**src/rtl/bc_pkg.sv**
```systemverilog
// Shared types and display constants for the two-player bulls-and-cows engine.
package bc_pkg;

  typedef enum logic [2:0] {
    SECRET_J1,
    SECRET_J2,
    GUESS_J1,
    RESULT_J1,
    GUESS_J2,
    RESULT_J2,
    WIN,
    DRAW
  } state_t;

  localparam logic [1:0] WIN_NONE = 2'd0;
  localparam logic [1:0] WIN_J1   = 2'd1;
  localparam logic [1:0] WIN_J2   = 2'd2;
  localparam logic [1:0] WIN_DRAW = 2'd3;

  // Letters keep bit5 and bit0 set so they can never collide with a numeric code.
  localparam logic [5:0] CH_BLANK = 6'b100000;
  localparam logic [5:0] CH_B     = 6'h21;
  localparam logic [5:0] CH_C     = 6'h23;
  localparam logic [5:0] CH_S     = 6'h25;
  localparam logic [5:0] CH_E     = 6'h27;
  localparam logic [5:0] CH_G     = 6'h29;
  localparam logic [5:0] CH_U     = 6'h2B;
  localparam logic [5:0] CH_J     = 6'h2D;
  localparam logic [5:0] CH_D     = 6'h31;
  localparam logic [5:0] CH_R     = 6'h33;
  localparam logic [5:0] CH_A     = 6'h35;
  localparam logic [5:0] CH_W     = 6'h37;
  localparam logic [5:0] CH_I     = 6'h39;
  localparam logic [5:0] CH_N     = 6'h3B;
  localparam logic [5:0] CH_T     = 6'h3D;
  localparam logic [5:0] CH_1     = 6'b000010;
  localparam logic [5:0] CH_2     = 6'b000100;

  // The leftmost element of each concatenation is char7.
  localparam logic [47:0] TXT_BLANK     = {8{CH_BLANK}};
  localparam logic [47:0] TXT_SECRET_J1 = {CH_S, CH_E, CH_C, CH_BLANK, CH_J, CH_1, CH_BLANK, CH_BLANK};
  localparam logic [47:0] TXT_SECRET_J2 = {CH_S, CH_E, CH_C, CH_BLANK, CH_J, CH_2, CH_BLANK, CH_BLANK};
  localparam logic [47:0] TXT_GUESS_J1  = {CH_G, CH_U, CH_E, CH_S, CH_BLANK, CH_J, CH_1, CH_BLANK};
  localparam logic [47:0] TXT_GUESS_J2  = {CH_G, CH_U, CH_E, CH_S, CH_BLANK, CH_J, CH_2, CH_BLANK};
  localparam logic [47:0] TXT_RESULT_J1 = {CH_BLANK, CH_T, CH_1, CH_BLANK, CH_C, CH_BLANK, CH_B, CH_BLANK};
  localparam logic [47:0] TXT_RESULT_J2 = {CH_BLANK, CH_T, CH_2, CH_BLANK, CH_C, CH_BLANK, CH_B, CH_BLANK};
  localparam logic [47:0] TXT_WIN       = {CH_BLANK, CH_J, CH_BLANK, CH_W, CH_I, CH_N, CH_BLANK, CH_BLANK};
  localparam logic [47:0] TXT_DRAW      = {CH_D, CH_R, CH_A, CH_W, CH_BLANK, CH_BLANK, CH_BLANK, CH_BLANK};

  function automatic logic [5:0] num_char(input logic [3:0] value);
    return {1'b0, value, 1'b0};
  endfunction

  function automatic logic [5:0] blank_char();
    return CH_BLANK;
  endfunction

endpackage

```
**src/rtl/bc_scorer.sv**
```systemverilog
// Combinational scoring of a guess against a secret, plus entry validity
// (every digit in range and all digits pairwise distinct).
module bc_scorer #(
  parameter int DIGITS    = 4,
  parameter int DIGIT_MAX = 9
) (
  input  logic [DIGITS*4-1:0] guess,
  input  logic [DIGITS*4-1:0] secret,
  output logic [2:0]          bulls,
  output logic [2:0]          cows,
  output logic                valid
);

  localparam logic [3:0] DMAX = 4'(DIGIT_MAX);

  // Cows may wrap on an invalid entry; such results are never registered.
  always_comb begin
    bulls = '0;
    cows  = '0;
    valid = 1'b1;
    for (int i = 0; i < DIGITS; i++) begin
      if (guess[4*i +: 4] > DMAX) valid = 1'b0;
      if (guess[4*i +: 4] == secret[4*i +: 4]) bulls = bulls + 3'd1;
      for (int j = 0; j < DIGITS; j++) begin
        if (i != j) begin
          if (guess[4*i +: 4] == guess[4*j +: 4]) valid = 1'b0;
          if (guess[4*i +: 4] == secret[4*j +: 4]) cows = cows + 3'd1;
        end
      end
    end
  end

endmodule

```
**src/rtl/bulls_cows_engine.sv**
```systemverilog
// Two-player bulls-and-cows game controller: secret entry, alternating
// scored guesses, win/draw detection and an eight-character text display.
module bulls_cows_engine
  import bc_pkg::*;
#(
  parameter int DIGITS    = 4,
  parameter int DIGIT_MAX = 9,
  parameter int MAX_TRIES = 10
) (
  input  logic                clock,
  input  logic                reset,
  input  logic                confirm,
  input  logic [DIGITS*4-1:0] sw,
  output logic [47:0]         disp,
  output logic [2:0]          bulls,
  output logic [2:0]          cows,
  output logic [3:0]          tries_j1,
  output logic [3:0]          tries_j2,
  output logic [1:0]          winner,
  output logic                err
);

  localparam logic [2:0] FULL  = 3'(DIGITS);
  localparam logic [3:0] MAX_T = 4'(MAX_TRIES);

  state_t state, next_state;

  logic                confirm_prev;
  logic                tick;
  logic [DIGITS*4-1:0] secret_1;
  logic [DIGITS*4-1:0] secret_2;
  logic [DIGITS*4-1:0] opponent_secret;
  logic [2:0]          sc_bulls;
  logic [2:0]          sc_cows;
  logic                sc_valid;

  logic                store_s1;
  logic                store_s2;
  logic                do_score;
  logic                do_clear;
  logic                set_winner;
  logic [1:0]          winner_next;
  logic                err_next;
  logic [47:0]         disp_next;

  assign opponent_secret = (state == GUESS_J2) ? secret_1 : secret_2;

  bc_scorer #(
    .DIGITS   (DIGITS),
    .DIGIT_MAX(DIGIT_MAX)
  ) u_scorer (
    .guess (sw),
    .secret(opponent_secret),
    .bulls (sc_bulls),
    .cows  (sc_cows),
    .valid (sc_valid)
  );

  // Edge register starts high so a button held through reset is ignored.
  always_ff @(posedge clock or posedge reset) begin
    if (reset) begin
      confirm_prev <= 1'b1;
      tick         <= 1'b0;
    end else begin
      confirm_prev <= confirm;
      tick         <= confirm & ~confirm_prev;
    end
  end

  always_ff @(posedge clock or posedge reset) begin
    if (reset) state <= SECRET_J1;
    else       state <= next_state;
  end

  always_comb begin
    next_state  = state;
    store_s1    = 1'b0;
    store_s2    = 1'b0;
    do_score    = 1'b0;
    do_clear    = 1'b0;
    set_winner  = 1'b0;
    winner_next = WIN_NONE;
    err_next    = 1'b0;
    if (tick) begin
      case (state)
        SECRET_J1: begin
          if (sc_valid) begin
            store_s1   = 1'b1;
            next_state = SECRET_J2;
          end else err_next = 1'b1;
        end
        SECRET_J2: begin
          if (sc_valid) begin
            store_s2   = 1'b1;
            next_state = GUESS_J1;
          end else err_next = 1'b1;
        end
        GUESS_J1, GUESS_J2: begin
          if (sc_valid) begin
            do_score = 1'b1;
            if (sc_bulls == FULL) begin
              next_state  = WIN;
              set_winner  = 1'b1;
              winner_next = (state == GUESS_J1) ? WIN_J1 : WIN_J2;
            end else begin
              next_state = (state == GUESS_J1) ? RESULT_J1 : RESULT_J2;
            end
          end else err_next = 1'b1;
        end
        RESULT_J1: next_state = GUESS_J2;
        RESULT_J2: begin
          if (tries_j2 == MAX_T) begin
            next_state  = DRAW;
            set_winner  = 1'b1;
            winner_next = WIN_DRAW;
          end else next_state = GUESS_J1;
        end
        WIN, DRAW: begin
          do_clear   = 1'b1;
          next_state = SECRET_J1;
        end
        default: next_state = SECRET_J1;
      endcase
    end
  end

  always_ff @(posedge clock or posedge reset) begin
    if (reset) begin
      secret_1 <= '0;
      secret_2 <= '0;
      bulls    <= '0;
      cows     <= '0;
      tries_j1 <= '0;
      tries_j2 <= '0;
      winner   <= WIN_NONE;
      err      <= 1'b0;
    end else begin
      err <= err_next;
      if (do_clear) begin
        secret_1 <= '0;
        secret_2 <= '0;
        bulls    <= '0;
        cows     <= '0;
        tries_j1 <= '0;
        tries_j2 <= '0;
        winner   <= WIN_NONE;
      end else begin
        if (store_s1) secret_1 <= sw;
        if (store_s2) secret_2 <= sw;
        if (do_score) begin
          bulls <= sc_bulls;
          cows  <= sc_cows;
          if (state == GUESS_J1) tries_j1 <= tries_j1 + 4'd1;
          else                   tries_j2 <= tries_j2 + 4'd1;
        end
        if (set_winner) winner <= winner_next;
      end
    end
  end

  always_comb begin
    disp_next = TXT_BLANK;
    case (state)
      SECRET_J1: disp_next = TXT_SECRET_J1;
      SECRET_J2: disp_next = TXT_SECRET_J2;
      GUESS_J1:  disp_next = TXT_GUESS_J1;
      GUESS_J2:  disp_next = TXT_GUESS_J2;
      RESULT_J1: begin
        disp_next        = TXT_RESULT_J1;
        disp_next[5:0]   = num_char({1'b0, bulls});
        disp_next[29:24] = num_char({1'b0, cows});
        disp_next[47:42] = num_char(tries_j1);
      end
      RESULT_J2: begin
        disp_next        = TXT_RESULT_J2;
        disp_next[5:0]   = num_char({1'b0, bulls});
        disp_next[29:24] = num_char({1'b0, cows});
        disp_next[47:42] = num_char(tries_j2);
      end
      WIN: begin
        disp_next        = TXT_WIN;
        disp_next[47:42] = num_char({2'b00, winner});
      end
      DRAW:    disp_next = TXT_DRAW;
      default: disp_next = TXT_BLANK;
    endcase
  end

  always_ff @(posedge clock or posedge reset) begin
    if (reset) disp <= {8{blank_char()}};
    else       disp <= disp_next;
  end

endmodule

```
**config.mk**
```make
export PLATFORM = ihp-sg13g2
export DESIGN_NAME = bulls_cows_engine
export DESIGN_NICKNAME = d
export VERILOG_FILES = /design/src/rtl/bc_pkg.sv /design/src/rtl/bc_scorer.sv /design/src/rtl/bulls_cows_engine.sv
export SDC_FILE = /design/constraint.sdc
export NUM_CORES = 1
export LEC_CHECK = 0
export ABC_AREA = 1
export BUFFER_PORTS_ARGS = -buffer_cell sg13g2_buf_4
export CAP_MARGIN = 10
export CORE_MARGIN = 20
export CORE_UTILIZATION = 50
export DETAILED_ROUTE_END_ITERATION = 8
export PLACE_DENSITY = 0.73
export SLEW_MARGIN = 20
export SYNTH_ARGS = -nofsm -noshare
export SYNTH_HDL_FRONTEND = slang
export SYNTH_SLANG_ARGS = --single-unit
```
**constraint.sdc**
```tcl
create_clock -name clock -period 2.5 [get_ports clock]
set_input_delay 0 -clock clock [delete_from_list [all_inputs] [get_ports clock]]
set_output_delay 0 -clock clock [all_outputs]
set_load 0.01 [all_outputs]
```
==> metrics.cfg, run 1 <==
[status]
status = finished, violations left
violations = fanout limit, setup timing

[final_layout]
fin_area_um2 = 12440
n_fill_cell = 934
n_antenna_cell = 0
layout-drive-gt1-share_pct = 16.97
area_growth_pct = 26.67
final_common_cell = nand2_1
multi_input_area_um2 = 4665
nNetsFinal = 878
ff_latch_area_um2 = 4264
layout_common_cells = 96 x nand2_1, 91 x inv_1, 86 x dfrbpq_1

[clock_tree]
cts_sinks = 87
insertion_delay_ns = 0.29
clk_pin_slew_ns = 0.03
h-tree-depth = 4
numCtsBuffers = 17
cts_tree = done
cts-root-buf = buf_8
clock_path_buffers = 2

[placed_design]
placed_cell_area_um2 = 10930
place_hpwl_mm = 15.60
gp_congestion = 0.5652
port_buffers = 76

[global_route]
grt-ovfl-total = 0
first_global_vias = 5165
grt_first_pass_wirelength_mm = 33.53
grt_antenna_before_repair = 0
grt_max_degree = 17
grt_usage_pct = 8.766

[setup_path]
start_kind = flip-flop
critPathMaxStageDelay_ns = 0.19
critical_path.slowest_cell = dfrbpq_2
cp-end-kind = flip-flop
crit_path_max_fanout = 8
worstPathRequired_ns = 2.68
arrival_ns = 2.82
cpMostUsedCell = nand3_1
critPathKind = flip-flop to flip-flop

[flow_run]
maxCapViolCount = 0

[drt]
drtIter0Drc = 282
viasPerCell = 5.945
vias = 5148
wl_mm = 21.13
wl_per_cell_um = 24.40
drtAntennaViolNets = 0
drcViolationCount = 0
drt_pass1_iterations = 5

[die]
die_w_um = 180.1
n_tap_cell = 0
rows = 36
io_pins = 84
die-height_um = 180.1
core-area_um2 = 19010
dieArea_um2 = 32450
start_util_pct = 51.65

[timing]
finalClockSkew_ns = 0.006333
drv_fanout = 1
min_period_ns = 2.648
fmax_mhz = 377.7
slew_violations = 0
post-route-period-util_pct = 105.9
relSlewSlack_pct = 83.86
worst_pin_slew_ns = 0.4047
rsz0062_at_grt = true
setup_ws_ns = -0.1479
hold_violations = 0
setup_violations = 3

[pwr]
power_w = 0.007116
p_leak_nw = 508.8
vdd_drop_max_uv = 9180
power.density_nw_per_um2 = 572.2

[synth]
syn_area_um2 = 9818
ys_warn_count = 1
syn_area_per_cell_um2 = 14.01
ys_seq_area_share_pct = 43.41
synth.distinct_cells = 33
syn_inst = 701
ys_seq_elements = 87

[worst_hold_path]
hp-class = input port to asynchronous set/reset pin

where the power goes:
part / switching [W] / internal [W]
Combinational: 0.00161 / 0.00135
Clock: 0.000460 / 0.000968
Sequential: 0.000152 / 0.00257
Total: 0.00222 / 0.00489
routing by layer:
metal,vias to the layer above,share of wire (%),GRT usage (%),wire (um)
Metal1,2584,-,-,-
Metal2,2369,52,22.67,10920
Metal3,190,43,13.27,9073
Metal4,5,5.2,0.2469,1105
Metal5,-,0.15,0,32
worst max-delay path, delay by kind of cell (launching register included):
| family | cells | cell delay (ns) |
|---|---|---|
| and+or+nand+nor | 23 | 1.92 |
| buffers and inverters | 3 | 0.30 |
| DFF | 1 | 0.19 |
| xor gates and xnor gates | 1 | 0.12 |
cell usage after synthesis, drive strengths merged:
cell type	count	area share [%]
nand2	119	9.2
dfrbpq	87	43
inv	85	4.7
xnor2	80	12
nand3	70	6.5
buf	57	5.0
o21ai	49	4.5
nor2	48	3.7
a21oi	20	1.9
nor2b	16	1.5
nor3	12	1.1
nand2b	10	0.98
nand3b	9	1.2
nor4	7	0.78
a22oi	6	0.66
xor2	6	0.89
a21o	5	0.65
or2	4	0.37
nand4	3	0.33
and2	2	0.18
and3	2	0.26
and4	1	0.15
or3	1	0.13
tiehi	1	0.074
tielo	1	0.074
kinds of logic (layout without fill, tap and decap cells):
logic type	Yosys count	after routing	share of synthesized area, %
xor gates and xnor gates	86	86	12.72
buffers and inverters	142	301	9.684
AOI/OAI and AO/OA	80	80	7.741
DFF	87	87	43.41
other	2	8	0.1479
and+or+nand+nor	304	304	26.30
metrics by stage:
| step | hold slack (ns) | util, % | setup TNS (ns) | instances | setup slack [ns] |
|---|---|---|---|---|---|
| finish | 0.06296 | 65.43 | -0.4017 | 866 | -0.1479 |
| global route | 0.06636 | 65.43 | -1.012 | 866 | -0.3768 |
| CTS | 0.05013 | 64.84 | -0.05136 | 857 | -0.03580 |
| detailed placement | 0.1356 | 57.51 | -0.8462 | 785 | -0.3105 |
| global placement | 0.1363 | 57.47 | 0 | 784 | 0.002733 |
| floorplan | 0.05084 | - | 0 | 707 | 0.1879 |
worst paths after layout:
path / from / end / slack, ns / cells past startpoint
max: state[0]$_DFFE_PP0P_ / cows[2]$_DFFE_PP0P_ / -0.15 / 27
min: reset / disp[14]$_DFF_PP0_ / 0.06 / 2
max reg2reg: state[0]$_DFFE_PP0P_ / cows[2]$_DFFE_PP0P_ / -0.15 / 27
min reg2reg: confirm_prev$_DFF_PP1_ / tick$_DFF_PP0_ / 0.26 / 2
max in group asynchronous: reset / secret_1[3]$_DFFE_PP0P_ / 1.70 / 5
min in group clock: sw[9] / secret_1[9]$_DFFE_PP0P_ / 0.14 / 4
cell type report:
| type | instances | share of cell area [%] |
|---|---|---|
| Clock buffer | 17 | 6.026 |
| Inverter | 85 | 3.764 |
| Clock inverter | 9 | 0.3939 |
| Tie cell | 8 | 0.4669 |
| Sequential cell | 87 | 34.29 |
| Timing Repair Buffer | 190 | 17.55 |
| Multi-Input combinational cell | 470 | 37.51 |
flip-flops by register name, indices dropped and copies added (netlist names):
| register | cells |
|---|---|
| tries_j1 | 4 |
| secret_2 | 16 |
| bulls | 3 |
| tick | 1 |
| cows | 3 |
| err | 1 |
| disp | 33 |
| confirm_prev | 1 |
| winner | 2 |
| secret_1 | 16 |
| state | 3 |
| tries_j2 | 4 |
timing repair:
action,4_1_cts,5_1_grt
hold endpoints to repair,29,0
pin swaps,27,29
endpoints found under the setup margin,3,10
resized for setup,23,14
hold buffers,16,0
setup buffers,31,14
Power figures use the tool's default switching activity.
==> run 2, diff against run 1 <==
clock period = 3.41 ns   (was 2.5 ns; I/O delays follow)
==> run 2 against run 1 <==
The run ends with fanout limit unresolved. Worst hold slack gained 0.15 ns. Final area shrank 5.0%. Critical path depth shrank 2. Die area is the same. Via count shrank 5.8%. First-iteration DRC count grew 7.4%. Clock skew grew 0.0026 ns. Critical endpoint unchanged. Highest routed layer unchanged.
==> metrics.cfg, run 2 (same netlist as run 1, synthesis figures left out) <==
[placed_design]
gp_congestion = 0.5621  ; -0.55%
place_hpwl_mm = 15.55  ; -0.32%
port_buffers = 76  ; unchanged
dp_slack_ns = 0.3727  ; +0.6832 ns

[drt]
wl_mm = 19.86  ; -6.0%
drcViolationCount = 0  ; unchanged
vias = 4849  ; -5.8%
wl_metal4_mm = 1.313  ; +19%
drt_pass1_iterations = 6  ; +1
viasPerCell = 6.031  ; +1.5%
drtAntennaViolNets = 0  ; unchanged
wl_metal2_mm = 9.914  ; -9.2%
wl_metal3_mm = 8.589  ; -5.3%
wl_per_cell_um = 24.70  ; +1.2%
drtIter0Drc = 303  ; +7.4%

[setup_path]
worstPathRequired_ns = 3.59  ; +0.91 ns
r2r_slack_ns = 0.36  ; +0.51 ns
critical_path.slowest_cell = o21ai_1
critPathMaxStageDelay_ns = 0.28  ; +0.09 ns
r2r_cells = 25  ; -7.4%
start_kind = flip-flop
worstSetupEndpoint = cows[2]$_DFFE_PP0P_
r2r_start = state[1]$_DFFE_PP0P_
arrival_ns = 3.23  ; +0.41 ns
crit_path_start = state[1]$_DFFE_PP0P_
rr_endpoint = cows[2]$_DFFE_PP0P_
cp-end-kind = flip-flop
crit_path_max_fanout = 7  ; -1
critPathKind = flip-flop to flip-flop

[global_route]
grt_max_degree = 17  ; unchanged
first_global_vias = 4791  ; -7.2%
grt_usage_pct = 8.288  ; -0.48 points
grt-ovfl-total = 0  ; unchanged
grt_antenna_before_repair = 0  ; unchanged
grt_first_pass_wirelength_mm = 31.33  ; -6.5%

[pwr]
switching_share_pct = 30.42  ; -0.82 points
combPwrFrac_pct = 37.7  ; -3.9 points
power.density_nw_per_um2 = 413.2  ; -28%
power.internal_w = 0.003397  ; -31%
vdd_drop_max_uv = 5099  ; -44%
p_leak_nw = 537.2  ; +5.6%
p_clk_share_pct = 21.2  ; +1.1 points
switching_power_w = 0.001486  ; -33%
seqPwrFrac_pct = 41.1  ; +2.8 points

[die]
io_pins = 84  ; unchanged
start_util_pct = 51.65  ; unchanged
dieArea_um2 = 32450  ; unchanged
n_tap_cell = 0  ; unchanged
die_w_um = 180.1  ; unchanged
die-height_um = 180.1  ; unchanged
core-area_um2 = 19010  ; unchanged
rows = 36  ; unchanged

[timing]
min_period_ns = 3.046  ; +0.3979 ns
relSlewSlack_pct = 84.27  ; +0.42 points
drv_fanout = 1  ; unchanged
finalClockSkew_ns = 0.008939  ; +0.002606 ns
slew_violations = 0  ; unchanged
worst_pin_slew_ns = 0.3943  ; -0.01041 ns
setup-tns-final_ns = 0  ; +0.4017 ns
setup_violations = 0  ; -3
hold_violations = 0  ; unchanged
setup_ws_ns = 0.3642  ; +0.5121 ns
post-route-period-util_pct = 89.32  ; -17 points
fmax_mhz = 328.3  ; -13%
rsz0062_at_grt = false

[status]
violations = fanout limit
status = finished, violations left

[worst_hold_path]
hp-class = input port to flip-flop
min_delay_path_depth = 3

[final_layout]
largest_reg_flops = 33  ; unchanged
layout-drive-gt1-share_pct = 13.81  ; -3.2 points
nNetsFinal = 816  ; -7.1%
largest-register = disp
reg_top3 = disp: 33 flops, secret_1: 16 flops, secret_2: 16 flops
layout_common_cells = 107 x nand2_1, 93 x inv_1, 87 x dfrbpq_1
area_growth_pct = 20.37
final_common_cell = nand2_1
n_antenna_cell = 0  ; unchanged

[clock_tree]
clock_path_buffers = 2  ; unchanged
h-tree-depth = 4  ; unchanged
cts_sinks = 87  ; unchanged
numCtsBuffers = 17  ; unchanged
cts_tree = done
cts_setup_buffers = 0  ; -100%
insertion_delay_ns = 0.30  ; about the same
clk_pin_slew_ns = 0.03  ; about the same
cts-root-buf = buf_8

[flow_run]
maxCapViolCount = 0  ; unchanged

[run 2: changes by cell type in the layout (fill, tap and decap cells not counted), moves of 4 or more]
| cell | previous run | this run |
|---|---|---|
| buf_1 | 85 | 34 |
| buf_2 | 6 | 0 |
| buf_8 | 6 | 1 |
| nand2_1 | 96 | 107 |
| nand2_2 | 23 | 12 |
| nor2_1 | 41 | 45 |
| nor2_2 | 7 | 3 |
[run 2: worst min path at each step]
| stage | from | end | slack, ns |
|---|---|---|---|
| floorplan | confirm | confirm_prev$_DFF_PP1_ | 0.05 |
| global placement | confirm | confirm_prev$_DFF_PP1_ | 0.14 |
| detailed placement | confirm | confirm_prev$_DFF_PP1_ | 0.14 |
| CTS | confirm | confirm_prev$_DFF_PP1_ | 0.21 |
| global route | confirm | confirm_prev$_DFF_PP1_ | 0.22 |
| finish | confirm | confirm_prev$_DFF_PP1_ | 0.21 |
[run 2: power by group through the flow]
stage | Clock, W | Sequential [W] | Combinational, W
floorplan | 0 | 0.00201 | 0.00131
detailed placement | 0 | 0.00202 | 0.00182
global route | 0.00109 | 0.00203 | 0.00203
CTS | 0.00106 | 0.00201 | 0.00184
global placement | 0 | 0.00201 | 0.00176
finish | 0.00104 | 0.00200 | 0.00184
[run 2: area by class of cell]
type,count,area [um^2]
multi-input combinational,470,4590
inverter,85,464.5
fill,974,7190
sequential,87,4262
timing repair buffer,128,1644
clock buffer,17,749.3
clock inverter,9,48.99
tie,8,58.06
[run 2: worst max-delay path, delay by kind of cell (launching register included)]
kind	cells	cell delay, ns
xor+xnor	2	0.28
flops	1	0.23
buf+inv	2	0.32
compound gates	1	0.28
simple gates	20	1.83
[run 2: layer usage]
metal,share of wire [%],up-vias,GRT usage [%]
Metal5,0.22,-,0
Metal4,6.6,6,0.4252
Metal3,43,203,12.51
Metal1,-,2464,-
Metal2,50,2176,21.29
[run 2: timing repair]
action                                 4_1_cts  5_1_grt
hold buffers                                18        0
gates resized for setup                      0        0
endpoints found under the hold margin       33        0
[run 2: metrics by stage]
step	area [um^2]	hold slack, ns	instances	util [%]	total power (W)
finish	11820	0.2118	804	62.17	0.004883
global route	11820	0.2187	804	62.17	0.005158
CTS	11820	0.2100	804	62.17	0.004905
detailed placement	10720	0.1419	760	56.42	0.003833
global placement	10720	0.1364	760	56.42	0.003768
floorplan	9861	0.05084	707	-	0.003317
==> run 3, diff against run 2 <==
CORE_UTILIZATION = 55   (was 50)
CTS_CLUSTER_DIAMETER = 30   (was unset)
PLACE_DENSITY = 0.79   (was 0.73)
==> run 3 against run 2 <==
Die area shrank 7.1%. The run still ends with fanout limit unresolved. Combinational power is essentially flat. Total power shrank 7.8%. Clock power shrank 38%. Critical endpoint unchanged. Sequential share of layout area grew 1.2 points. Non-clock buffer count is the same. Largest power group unchanged. Clock-buffer cell count is the same. Sequential power is essentially flat. Utilization grew 4.6 points. Via count grew 3.1%. Global-route usage grew 0.94 points.
==> metrics.cfg, run 3 (same netlist as run 1, synthesis figures left out) <==
[timing]
worst_pin_slew_ns = 0.4450  ; +0.05069 ns
post-route-period-util_pct = 88.91  ; -0.41 points
finalClockSkew_ns = 0.006642  ; -0.002297 ns
relSlewSlack_pct = 82.25  ; -2.0 points
fmax_mhz = 329.8  ; +0.46%
min_period_ns = 3.032  ; -0.01388 ns
drv_fanout = 1  ; unchanged
rsz0062_at_grt = false
setup-tns-final_ns = 0  ; unchanged
hold_violations = 0  ; unchanged
slew_violations = 0  ; unchanged
timing.hold.ws_ns = 0.08759  ; -0.1242 ns
setup_violations = 0  ; unchanged

[pwr]
p_clk_share_pct = 14.2  ; -7.0 points
switching_share_pct = 32.29  ; +1.9 points
vdd_drop_max_uv = 4375  ; -14%
switching_power_w = 0.001454  ; -2.1%
p_leak_nw = 434.7  ; -19%
seqPwrFrac_pct = 44.5  ; +3.4 points
power.internal_w = 0.003048  ; -10%
power.density_nw_per_um2 = 393.5  ; -4.8%
combPwrFrac_pct = 41.3  ; +3.6 points
power_w = 0.004503  ; -7.8%

[global_route]
grt_max_degree = 17  ; unchanged
grt_antenna_before_repair = 0  ; unchanged
grt-ovfl-total = 0  ; unchanged
grt_first_pass_wirelength_mm = 32.23  ; +2.8%
first_global_vias = 4763  ; -0.58%
grt_usage_pct = 9.226  ; +0.94 points

[die]
dieArea_um2 = 30140  ; -7.1%
io_pins = 84  ; unchanged
rows = 34  ; -5.6%
start_util_pct = 57.25  ; +5.6 points
die_w_um = 173.6  ; -3.6%
die-height_um = 173.6  ; -3.6%
core-area_um2 = 17150  ; -9.8%
n_tap_cell = 0  ; unchanged

[clock_tree]
clock_path_buffers = 2  ; unchanged
clk_pin_slew_ns = 0.04  ; about the same
cts_sinks = 87  ; unchanged
h-tree-depth = 4  ; unchanged
insertion_delay_ns = 0.34  ; +0.04 ns
cts_tree = done
cts-root-buf = buf_4
numCtsBuffers = 17  ; unchanged

[setup_path]
r2r_start = state[1]$_DFFE_PP0P_
r2r_slack_ns = 0.38  ; about the same
critPathKind = flip-flop to flip-flop
crit_path_start = state[1]$_DFFE_PP0P_
worstPathRequired_ns = 3.63  ; +0.04 ns
start_kind = flip-flop
cp-end-kind = flip-flop
arrival_ns = 3.25  ; +0.02 ns
crit_path_max_fanout = 8  ; +1
r2r_cells = 27  ; +8.0%

[drt]
wl_mm = 20.29  ; +2.2%
wl_per_cell_um = 25.24  ; +2.2%
drcViolationCount = 0  ; unchanged
drtIter0Drc = 377  ; +24%
drtAntennaViolNets = 0  ; unchanged
viasPerCell = 6.216  ; +3.1%
vias = 4998  ; +3.1%
drt_pass1_iterations = 5  ; -1

[final_layout]
nNetsFinal = 816  ; unchanged
reg_top3 = disp: 33 flops, secret_1: 16 flops, secret_2: 16 flops
area_growth_pct = 16.58
largest_reg_flops = 33  ; unchanged
layout-drive-gt1-share_pct = 14.05  ; +0.25 points
largest-register = disp
n_fill_cell = 843  ; -13%
final_cell_count_no_fill = 804  ; unchanged
layout_common_cells = 107 x nand2_1, 93 x inv_1, 87 x dfrbpq_1
final_common_cell = nand2_1
n_antenna_cell = 0  ; unchanged

[status]
status = finished, violations left
violations = fanout limit

[flow_run]
maxCapViolCount = 0  ; unchanged

[placed_design]
place_hpwl_mm = 15.85  ; +1.9%
gp_congestion = 0.5867  ; +4.4%
port_buffers = 76  ; unchanged
numPlacedInstances = 760  ; unchanged

[worst_hold_path]
min_from = sw[9]
min_delay_path_depth = 4  ; +1
hp-class = input port to flip-flop

-- run 3: changes by cell type in the layout (fill, tap and decap cells not counted), sizes merged --
cell,previous run,this run
dlygate4sd3,18,16
buf,127,129
-- run 3: power groups by stage --
stage / logic (W) / clock network [W] / registers [W]
finish: 0.00186 / 0.000640 / 0.00200
CTS: 0.00184 / 0.000649 / 0.00201
floorplan: 0.00131 / 0 / 0.00201
detailed placement: 0.00182 / 0 / 0.00202
global placement: 0.00176 / 0 / 0.00201
global route: 0.00205 / 0.000689 / 0.00203
-- run 3: stage by stage --
step	cell area [um^2]	worst slack, ns	util (%)
after detailed placement	10730	0.3572	62.55
after global routing	11450	0.005723	66.74
after CTS	11430	0.3473	66.64
final	11450	0.3781	66.74
after floorplan	9861	1.098	-
after global placement	10730	0.5587	62.55
-- run 3: final timing paths --
check,to
hold reg to reg,tick$_DFF_PP0_
setup reg to reg,cows[2]$_DFFE_PP0P_
min in group asynchronous,secret_1[2]$_DFFE_PP0P_
setup / recovery,cows[2]$_DFFE_PP0P_
hold / removal,secret_2[9]$_DFFE_PP0P_
max in group asynchronous,disp[13]$_DFF_PP0_
-- run 3: area by class of cell --
class	instances	area (um^2)	area share, %
Timing Repair Buffer	128	1629	14.24
Inverter	85	464.5	4.058
Sequential cell	87	4262	37.24
Clock buffer	17	391.9	3.424
Multi-Input combinational cell	470	4590	40.11
Tie cell	8	58.06	0.5073
Clock inverter	9	48.99	0.4280
-- run 3: routing by layer --
layer	global-route usage (%)	up-vias	routed length, um
Metal1	-	2464	-
Metal2	24.06	2315	10220
Metal3	14.00	213	8958
Metal4	0.02985	6	1065
Metal5	0	-	49
-- run 3: worst max-delay path, stage by stage, from the launching register on --
cell,delay [ns]
dfrbpq_1,0.23
nor2_2,0.12
nand2_2,0.12
buf_2,0.16
buf_1,0.14
nand2b_1,0.06
o21ai_1,0.19
xnor2_1,0.13
nand2_1,0.09
nor2_2,0.08
nand3_1,0.12
nand2_2,0.08
nand2_1,0.07
nand2_1,0.07
nand3_1,0.14
nand3_1,0.09
nand3_1,0.14
buf_1,0.10
nand3_1,0.04
nand3_1,0.12
a21oi_2,0.13
xnor2_1,0.17
nand2_1,0.09
nand2_1,0.05
nand2_1,0.05
nand2_1,0.03
nand2_1,0.05
nand2_1,0.04
-- run 3: timing repair --
item,CTS,global route
gates resized for setup,0,1
setup buffers,0,2
hold buffers,16,0
setup endpoints to repair,0,3
endpoints found under the hold margin,29,0
